`src/rtl/fm_sb_pkg.sv`:
```
// Shared types and default constants for the spy-buffer freeze sequencer.
// State encodings are visible to software through state_o.
package fm_sb_pkg;

    typedef enum logic [2:0] {
        ST_IDLE   = 3'd0,
        ST_ARMED  = 3'd1,
        ST_POST   = 3'd2,
        ST_FROZEN = 3'd3,
        ST_INIT   = 3'd4
    } fm_sb_state_e;

    localparam int SB_N_DEF        = 128;
    localparam int PB_MODE_W_DEF   = 2;
    localparam int POST_W_DEF      = 16;
    localparam int INIT_CYC_DEF    = 8;
    localparam int RST_STRETCH_DEF = 4;
    localparam int TRIG_CNT_W      = 16;

    function automatic logic [TRIG_CNT_W-1:0] sat_inc(
        input logic [TRIG_CNT_W-1:0] v
    );
        return (&v) ? v : v + TRIG_CNT_W'(1);
    endfunction

endpackage

```
`src/rtl/fm_sb_freeze_seq_if.sv`:
```
// Control/status bundle of the freeze sequencer.
// FM_SB_EXT_TRIG_EN adds the ext_trig_i pulse input.
interface fm_sb_freeze_seq_if
    import fm_sb_pkg::*;
#(
    parameter int SB_N      = SB_N_DEF,
    parameter int PB_MODE_W = PB_MODE_W_DEF,
    parameter int POST_W    = POST_W_DEF
);

    logic                      arm_i;
    logic                      sw_trig_i;
    logic                      release_i;
    logic                      init_req_i;
`ifdef FM_SB_EXT_TRIG_EN
    logic                      ext_trig_i;
`endif
    logic [POST_W-1:0]         post_trig_i;
    logic [PB_MODE_W-1:0]      pb_mode_i;
    logic [SB_N-1:0]           freeze_mask_i;
    logic [SB_N-1:0]           pb_mask_i;
    logic [SB_N-1:0]           sb_reset_i;
    logic [SB_N-1:0]           freeze_o;
    logic [SB_N*PB_MODE_W-1:0] pb_mode_o;
    logic                      init_spy_mem_o;
    logic [SB_N-1:0]           sb_reset_o;
    logic [2:0]                state_o;
    logic [TRIG_CNT_W-1:0]     trig_cnt_o;

    modport master (
`ifdef FM_SB_EXT_TRIG_EN
        output ext_trig_i,
`endif
        output arm_i, sw_trig_i, release_i, init_req_i,
        output post_trig_i, pb_mode_i,
        output freeze_mask_i, pb_mask_i, sb_reset_i,
        input  freeze_o, pb_mode_o, init_spy_mem_o,
        input  sb_reset_o, state_o, trig_cnt_o
    );

    modport slave (
`ifdef FM_SB_EXT_TRIG_EN
        input  ext_trig_i,
`endif
        input  arm_i, sw_trig_i, release_i, init_req_i,
        input  post_trig_i, pb_mode_i,
        input  freeze_mask_i, pb_mask_i, sb_reset_i,
        output freeze_o, pb_mode_o, init_spy_mem_o,
        output sb_reset_o, state_o, trig_cnt_o
    );

endinterface

```
`src/rtl/fm_sb_rst_stretch.sv`:
```
// Per-channel reset stretcher: each rising edge of req yields a pulse
// RST_STRETCH cycles long; a new edge mid-pulse restarts the count.
module fm_sb_rst_stretch #(
    parameter int RST_STRETCH = 4
) (
    input  logic clk,
    input  logic rst_n,
    input  logic req,
    output logic pulse
);

    localparam int CW = $clog2(RST_STRETCH + 1);

    logic          req_q;
    logic          rise;
    logic [CW-1:0] cnt;

    assign rise = req & ~req_q;

    always_ff @(posedge clk or negedge rst_n) begin
        if (!rst_n) begin
            req_q <= 1'b0;
            cnt   <= '0;
            pulse <= 1'b0;
        end else begin
            req_q <= req;
            if (rise) begin
                cnt   <= CW'(RST_STRETCH);
                pulse <= 1'b1;
            end else if (cnt != '0) begin
                cnt   <= cnt - CW'(1);
                pulse <= (cnt != CW'(1));
            end
        end
    end

endmodule

```
`src/rtl/fm_sb_freeze_seq.sv`:
```
// Spy-buffer freeze sequencer: arm/trigger/post-delay/freeze/init FSM.
// Define FM_SB_EXT_TRIG_EN to OR ext_trig_i into the trigger.
module fm_sb_freeze_seq
    import fm_sb_pkg::*;
#(
    parameter int SB_N        = SB_N_DEF,
    parameter int PB_MODE_W   = PB_MODE_W_DEF,
    parameter int POST_W      = POST_W_DEF,
    parameter int INIT_CYC    = INIT_CYC_DEF,
    parameter int RST_STRETCH = RST_STRETCH_DEF
) (
    input logic                axi_clk,
    input logic                axi_reset_n,
    fm_sb_freeze_seq_if.slave  bus
);

    localparam int IW = $clog2(INIT_CYC + 1);

    fm_sb_state_e              state;
    logic [POST_W-1:0]         post_cnt;
    logic [IW-1:0]             init_cnt;
    logic                      init_spy;
    logic [TRIG_CNT_W-1:0]     trig_cnt;
    logic [SB_N-1:0]           freeze;
    logic [SB_N*PB_MODE_W-1:0] pb_mode;
    logic [SB_N-1:0]           sb_rst;

    logic arm_q, trig_q, rel_q, init_q;
    logic arm_rise, rel_rise, init_rise, trig;

    assign arm_rise  = bus.arm_i      & ~arm_q;
    assign rel_rise  = bus.release_i  & ~rel_q;
    assign init_rise = bus.init_req_i & ~init_q;
`ifdef FM_SB_EXT_TRIG_EN
    assign trig = (bus.sw_trig_i & ~trig_q) | bus.ext_trig_i;
`else
    assign trig = bus.sw_trig_i & ~trig_q;
`endif

    always_ff @(posedge axi_clk or negedge axi_reset_n) begin
        if (!axi_reset_n) begin
            arm_q  <= 1'b0;
            trig_q <= 1'b0;
            rel_q  <= 1'b0;
            init_q <= 1'b0;
        end else begin
            arm_q  <= bus.arm_i;
            trig_q <= bus.sw_trig_i;
            rel_q  <= bus.release_i;
            init_q <= bus.init_req_i;
        end
    end

    // An init request preempts every state except INIT itself
    always_ff @(posedge axi_clk or negedge axi_reset_n) begin
        if (!axi_reset_n) begin
            state    <= ST_IDLE;
            post_cnt <= '0;
            init_cnt <= '0;
            init_spy <= 1'b0;
            trig_cnt <= '0;
        end else if (init_rise && state != ST_INIT) begin
            state    <= ST_INIT;
            init_cnt <= IW'(INIT_CYC);
            init_spy <= 1'b1;
            trig_cnt <= '0;
        end else begin
            unique case (state)
                ST_IDLE: begin
                    if (arm_rise)
                        state <= ST_ARMED;
                end
                ST_ARMED: begin
                    if (trig) begin
                        trig_cnt <= sat_inc(trig_cnt);
                        if (bus.post_trig_i == '0) begin
                            state <= ST_FROZEN;
                        end else begin
                            state    <= ST_POST;
                            post_cnt <= bus.post_trig_i;
                        end
                    end else if (!bus.arm_i) begin
                        state <= ST_IDLE;
                    end
                end
                ST_POST: begin
                    if (post_cnt == POST_W'(1))
                        state <= ST_FROZEN;
                    else
                        post_cnt <= post_cnt - POST_W'(1);
                end
                ST_FROZEN: begin
                    if (rel_rise)
                        state <= ST_IDLE;
                end
                ST_INIT: begin
                    if (init_cnt == IW'(1)) begin
                        state    <= ST_IDLE;
                        init_spy <= 1'b0;
                    end else begin
                        init_cnt <= init_cnt - IW'(1);
                    end
                end
                default: state <= ST_IDLE;
            endcase
        end
    end

    always_ff @(posedge axi_clk or negedge axi_reset_n) begin
        if (!axi_reset_n) begin
            freeze  <= '0;
            pb_mode <= '0;
        end else begin
            freeze <= (state == ST_FROZEN) ? ~bus.freeze_mask_i : '0;
            for (int i = 0; i < SB_N; i++) begin
                pb_mode[i*PB_MODE_W +: PB_MODE_W] <=
                    (state == ST_INIT || bus.pb_mask_i[i]) ? '0 : bus.pb_mode_i;
            end
        end
    end

    for (genvar g = 0; g < SB_N; g++) begin : g_ch
        fm_sb_rst_stretch #(
            .RST_STRETCH (RST_STRETCH)
        ) u_stretch (
            .clk   (axi_clk),
            .rst_n (axi_reset_n),
            .req   (bus.sb_reset_i[g]),
            .pulse (sb_rst[g])
        );
    end

    assign bus.freeze_o       = freeze;
    assign bus.pb_mode_o      = pb_mode;
    assign bus.init_spy_mem_o = init_spy;
    assign bus.sb_reset_o     = sb_rst;
    assign bus.state_o        = state;
    assign bus.trig_cnt_o     = trig_cnt;

endmodule

```
`src/flat_wrapper.sv`:
```
// flat-port wrapper written by rule: the top's interface ports become plain ports
module fm_sb_freeze_seq_flat import fm_sb_pkg::*;
#(
    parameter int SB_N        = SB_N_DEF,
    parameter int PB_MODE_W   = PB_MODE_W_DEF,
    parameter int POST_W      = POST_W_DEF,
    parameter int INIT_CYC    = INIT_CYC_DEF,
    parameter int RST_STRETCH = RST_STRETCH_DEF
)
  (axi_clk, axi_reset_n, bus_arm_i, bus_sw_trig_i, bus_release_i, bus_init_req_i, bus_post_trig_i, bus_pb_mode_i, bus_freeze_mask_i, bus_pb_mask_i, bus_sb_reset_i, bus_freeze_o, bus_pb_mode_o, bus_init_spy_mem_o, bus_sb_reset_o, bus_state_o, bus_trig_cnt_o);
  fm_sb_freeze_seq_if #(.SB_N(SB_N), .PB_MODE_W(PB_MODE_W), .POST_W(POST_W)) bus_i ();
  input logic axi_clk;
  input logic axi_reset_n;
  input wire logic [$bits(bus_i.arm_i)-1:0] bus_arm_i;
  input wire logic [$bits(bus_i.sw_trig_i)-1:0] bus_sw_trig_i;
  input wire logic [$bits(bus_i.release_i)-1:0] bus_release_i;
  input wire logic [$bits(bus_i.init_req_i)-1:0] bus_init_req_i;
  input wire logic [$bits(bus_i.post_trig_i)-1:0] bus_post_trig_i;
  input wire logic [$bits(bus_i.pb_mode_i)-1:0] bus_pb_mode_i;
  input wire logic [$bits(bus_i.freeze_mask_i)-1:0] bus_freeze_mask_i;
  input wire logic [$bits(bus_i.pb_mask_i)-1:0] bus_pb_mask_i;
  input wire logic [$bits(bus_i.sb_reset_i)-1:0] bus_sb_reset_i;
  output wire logic [$bits(bus_i.freeze_o)-1:0] bus_freeze_o;
  output wire logic [$bits(bus_i.pb_mode_o)-1:0] bus_pb_mode_o;
  output wire logic [$bits(bus_i.init_spy_mem_o)-1:0] bus_init_spy_mem_o;
  output wire logic [$bits(bus_i.sb_reset_o)-1:0] bus_sb_reset_o;
  output wire logic [$bits(bus_i.state_o)-1:0] bus_state_o;
  output wire logic [$bits(bus_i.trig_cnt_o)-1:0] bus_trig_cnt_o;
  assign bus_i.arm_i = bus_arm_i;
  assign bus_i.sw_trig_i = bus_sw_trig_i;
  assign bus_i.release_i = bus_release_i;
  assign bus_i.init_req_i = bus_init_req_i;
  assign bus_i.post_trig_i = bus_post_trig_i;
  assign bus_i.pb_mode_i = bus_pb_mode_i;
  assign bus_i.freeze_mask_i = bus_freeze_mask_i;
  assign bus_i.pb_mask_i = bus_pb_mask_i;
  assign bus_i.sb_reset_i = bus_sb_reset_i;
  assign bus_freeze_o = bus_i.freeze_o;
  assign bus_pb_mode_o = bus_i.pb_mode_o;
  assign bus_init_spy_mem_o = bus_i.init_spy_mem_o;
  assign bus_sb_reset_o = bus_i.sb_reset_o;
  assign bus_state_o = bus_i.state_o;
  assign bus_trig_cnt_o = bus_i.trig_cnt_o;
  fm_sb_freeze_seq #(.SB_N(SB_N), .PB_MODE_W(PB_MODE_W), .POST_W(POST_W), .INIT_CYC(INIT_CYC), .RST_STRETCH(RST_STRETCH)) u_core (.axi_clk(axi_clk), .axi_reset_n(axi_reset_n), .bus(bus_i));
endmodule
```
`config.mk`:
```
export PLATFORM = ihp-sg13g2
export DESIGN_NAME = fm_sb_freeze_seq_flat
export DESIGN_NICKNAME = d
export VERILOG_FILES = /design/src/rtl/fm_sb_pkg.sv /design/src/rtl/fm_sb_freeze_seq_if.sv /design/src/rtl/fm_sb_rst_stretch.sv /design/src/rtl/fm_sb_freeze_seq.sv /design/src/flat_wrapper.sv
export SDC_FILE = /design/constraint.sdc
export NUM_CORES = 2
export LEC_CHECK = 0
export BUFFER_PORTS_ARGS = -buffer_cell sg13g2_buf_2
export CAP_MARGIN = 10
export CORE_UTILIZATION = 55
export DETAILED_ROUTE_END_ITERATION = 16
export PLACE_DENSITY = 0.9
export SLEW_MARGIN = 20
export SYNTH_ARGS = -nofsm -noshare
export SYNTH_HDL_FRONTEND = slang
export SYNTH_SLANG_ARGS = --single-unit
```
`constraint.sdc`:
```
create_clock -name axi_clk -period 2.3 [get_ports axi_clk]
set_clock_uncertainty 0.1 [all_clocks]
set_input_delay 0.115 -clock axi_clk [delete_from_list [all_inputs] [get_ports axi_clk]]
set_output_delay 0.115 -clock axi_clk [all_outputs]
set_load 0.01 [all_outputs]
```
==> impl_metrics.json <==
{
  "route.antenna.remaining_nets": 0,
  "tritoncts_clock_tree": "done",
  "fin_crit_period_ns": 1.95,
  "violations": "max-fanout violations",
  "finalSetupViolations": 0,
  "dr_wl_metal4_um": 33600,
  "ys.warnings.count": 1,
  "worst_r2r_endpoint": "u_core.bus.pb_mode_o[180]",
  "tap-cell-count": 0,
  "worst_slack_ns": 0.354,
  "powerDensity_nw_per_um2": 642,
  "metal3_length_um": 80300,
  "worstSkewPairLatency_ns": 0.41,
  "global_route.usage.total_pct": 17.9,
  "tritoncts_num_sinks": 1068,
  "cts.hold.buffers_added": 412,
  "areaGrowthSynthToFinish_pct": 33.8,
  "metal2_length_um": 112000,
  "cts.path.max_buffers": 4,
  "criticalPathCategory": "register to register",
  "final_net_count": 5468,
  "dpl-instance-area_um2": 80700,
  "maxSlewViolCount": 0,
  "placedCellCount": 4450,
  "hold_class": "input port to register",
  "largest_net_degree_at_the_start_of_global_routing": 17,
  "vias": 36300,
  "post-route-period-util_pct": 84.6,
  "start_kind": "register",
  "final_layout_size_suffix_gt1_share_pct": 23.0,
  "crit_path_cell_trace": "inv_2 -> nand2_1 -> nand2_1 -> buf_2 -> buf_1 -> buf_1 -> nor2_1",
  "layout_common_cells": "sg13g2_dfrbpq_1 (1068), sg13g2_buf_2 (957), sg13g2_nor2_1 (662), sg13g2_dlygate4sd3_1 (425), sg13g2_nand2_1 (273)",
  "worst_slew_margin_rel_pct": 82.7,
  "max_clock_freq_ghz": 0.514,
  "die_w_um": 397,
  "max_cap_viol_count": 0,
  "worstHoldEndpoint": "u_core.g_ch[114].u_stretch.req_q",
  "top_signal_layer_used": "Metal5",
  "timing.critical_path.from": "u_core.bus.state_o[1]",
  "route.final.wire_length_um": 226000,
  "synth_nets": 3862,
  "critical-path-slowest-cell": "sg13g2_nand2_1",
  "port_buffer_cells": 939,
  "drt_first_pass_iters": 5,
  "mostFrequentLayoutCell": "sg13g2_dfrbpq_1",
  "placementRows": 95,
  "grt_pass1_vias": 34200,
  "crit_required_ns": 2.43,
  "post_synth_inst_count": 3454,
  "syn_avg_cell_area_um2": 20.8,
  "die-area_um2": 157000,
  "route.detailed.wl_per_inst_um": 44.6,
  "post_synth_instance_area_um2": 71900,
  "r2r_slack_ns": 0.35,
  "dieHeight_um": 397,
  "timing.rr.start": "u_core.bus.state_o[1]",
  "grt_setup_unrepaired": "false",
  "post-dp-hpwl_um": 129000,
  "run_status": "finished, violations left",
  "cts.repair.resized": 0,
  "drv_fanout": 1,
  "cts_buffers": 183,
  "final_area_um2": 96200,
  "worst_ir_drop_vdd_v": 0.0110,
  "post-route-drc-count": 0,
  "setup.worst_path.end_class": "register",
  "clk_root_buffer_cell": "sg13g2_buf_16",
  "grt_remaining_overflow": 0,
  "grt_antenna_before_repair": 5,
  "actual_transition_at_the_worst_max_transition_pin_ns": 0.435,
  "pin_count": 940,
  "hold_fails_final_rpt": 0,
  "pre_cts_ws_ns": 0.402,
  "reg2regPathDepth": 7,
  "post_synth_num_cell_types": 36,
  "cts.htree.levels": 5,
  "min_from": "bus_sb_reset_i[114]",
  "drt_first_iter_violations": 4558,
  "instances_no_fill": 5067,
  "power.leakage_nw": 3160,
  "critPathArrivalTime_ns": 2.08,
  "ys_ff_latch": 1068,
  "coreArea_um2": 130000,
  "worstPathMaxFanout": 8,
  "finish.utilization_pct": 74.2,
  "yosysSeqAreaShare_pct": 72.7,
  "post_drt_via_cell_ratio": 7.17,
  "setup_tns_ns": 0,
  "clk_pin_slew_ns": 0.03,
  "floorplan.initialDensity_pct": 55.5,
  "hold_depth": 2,
  "wire_length_of_the_first_global_routing_pass_um": 315000,
  "worst_path_largest_cell_delay_ns": 0.32,
  "final_wtd_congestion": 0.676,
  "cts_post_setup_buffers_inserted": 0
}
sequential cells by signal, summed over array words and instances, names as in the netlist, 3 cells and up:
| signal | cells |
|---|---|
| u_core.bus.freeze_o | 128 |
| u_core.bus.pb_mode_o | 256 |
| u_core.bus.state_o | 3 |
| u_core.bus.trig_cnt_o | 16 |
| u_core.g_ch.u_stretch.cnt | 384 |
| u_core.g_ch.u_stretch.pulse | 128 |
| u_core.g_ch.u_stretch.req_q | 128 |
| u_core.init_cnt | 4 |
| u_core.post_cnt | 16 |
cell usage after synthesis (all sizes together):
master | number | area share [%]
nor3 | 144 | 1.8
nor2b | 135 | 1.7
a21oi | 143 | 1.8
nand3 | 155 | 2.0
or4 | 3 | 0.061
xnor2 | 9 | 0.18
nand2b | 267 | 3.4
a21o | 4 | 0.073
nand2 | 273 | 2.8
or2 | 5 | 0.063
nand4 | 9 | 0.14
and2 | 3 | 0.038
dfrbpq | 1068 | 73
a22oi | 12 | 0.18
buf | 217 | 2.6
nor4 | 10 | 0.17
o21ai | 158 | 2.0
mux2 | 3 | 0.076
or3 | 7 | 0.12
and3 | 3 | 0.053
and4 | 6 | 0.12
inv | 151 | 1.1
a221oi | 5 | 0.10
nor2 | 664 | 6.7
cell type report:
| class | instances | area (um^2) |
|---|---|---|
| Antenna cell | 1 | 5.44 |
| Clock buffer | 190 | 8600 |
| Sequential cell | 1068 | 52300 |
| Multi-Input combinational cell | 2018 | 16900 |
| Timing Repair Buffer | 1638 | 17600 |
| Inverter | 151 | 824 |
| Fill cell | 4128 | 33400 |
| Clock inverter | 1 | 5.44 |
critical path, delay by kind of cell (launching register included):
kind / cells / cell delay [ns]
buffers and inverters: 4 / 0.68
and+or+nand+nor: 3 / 0.71
DFF: 1 / 0.27
logic make-up after synthesis:
group                     synth area share, %
DFF                                      72.7
and+or+nand+nor                          19.1
muxes                                  0.0757
buffers and inverters                    3.75
AOI/OAI and AO/OA                        4.16
xor gates and xnor gates                0.182
where the power goes:
part / internal, mW / switching (mW)
Combinational: 3.66 / 5.44
Clock: 12.0 / 6.38
Sequential: 31.6 / 2.71
Total: 47.3 / 14.5
stage by stage:
stage	hold WS [ns]	power [mW]
after global routing	-0.00904	63.3
after floorplan	0.0472	38.0
after CTS	0.00381	60.2
after global placement	0.116	40.8
final	0.0968	61.8
after detailed placement	0.118	41.5
routing by layer:
metal   vias to the layer above  global-route usage, %
Metal2                    17900                   46.5
Metal5                        -                      0
Metal4                       81                   5.82
Metal1                    15200                      -
Metal3                     3195                   22.2
worst max path at each step:
stage / endpoint / slack, ns / cells after the start
final: u_core.bus.pb_mode_o[180] / 0.35 / 7
after global routing: u_core.post_cnt[8] / 0.20 / 6
after CTS: u_core.post_cnt[9] / 0.40 / 6
after detailed placement: u_core.post_cnt[15] / 0.40 / 6
after global placement: u_core.post_cnt[9] / 0.52 / 6
after floorplan: u_core.post_cnt[14] / 0.94 / 9
(Power assumes the default switching activity.)
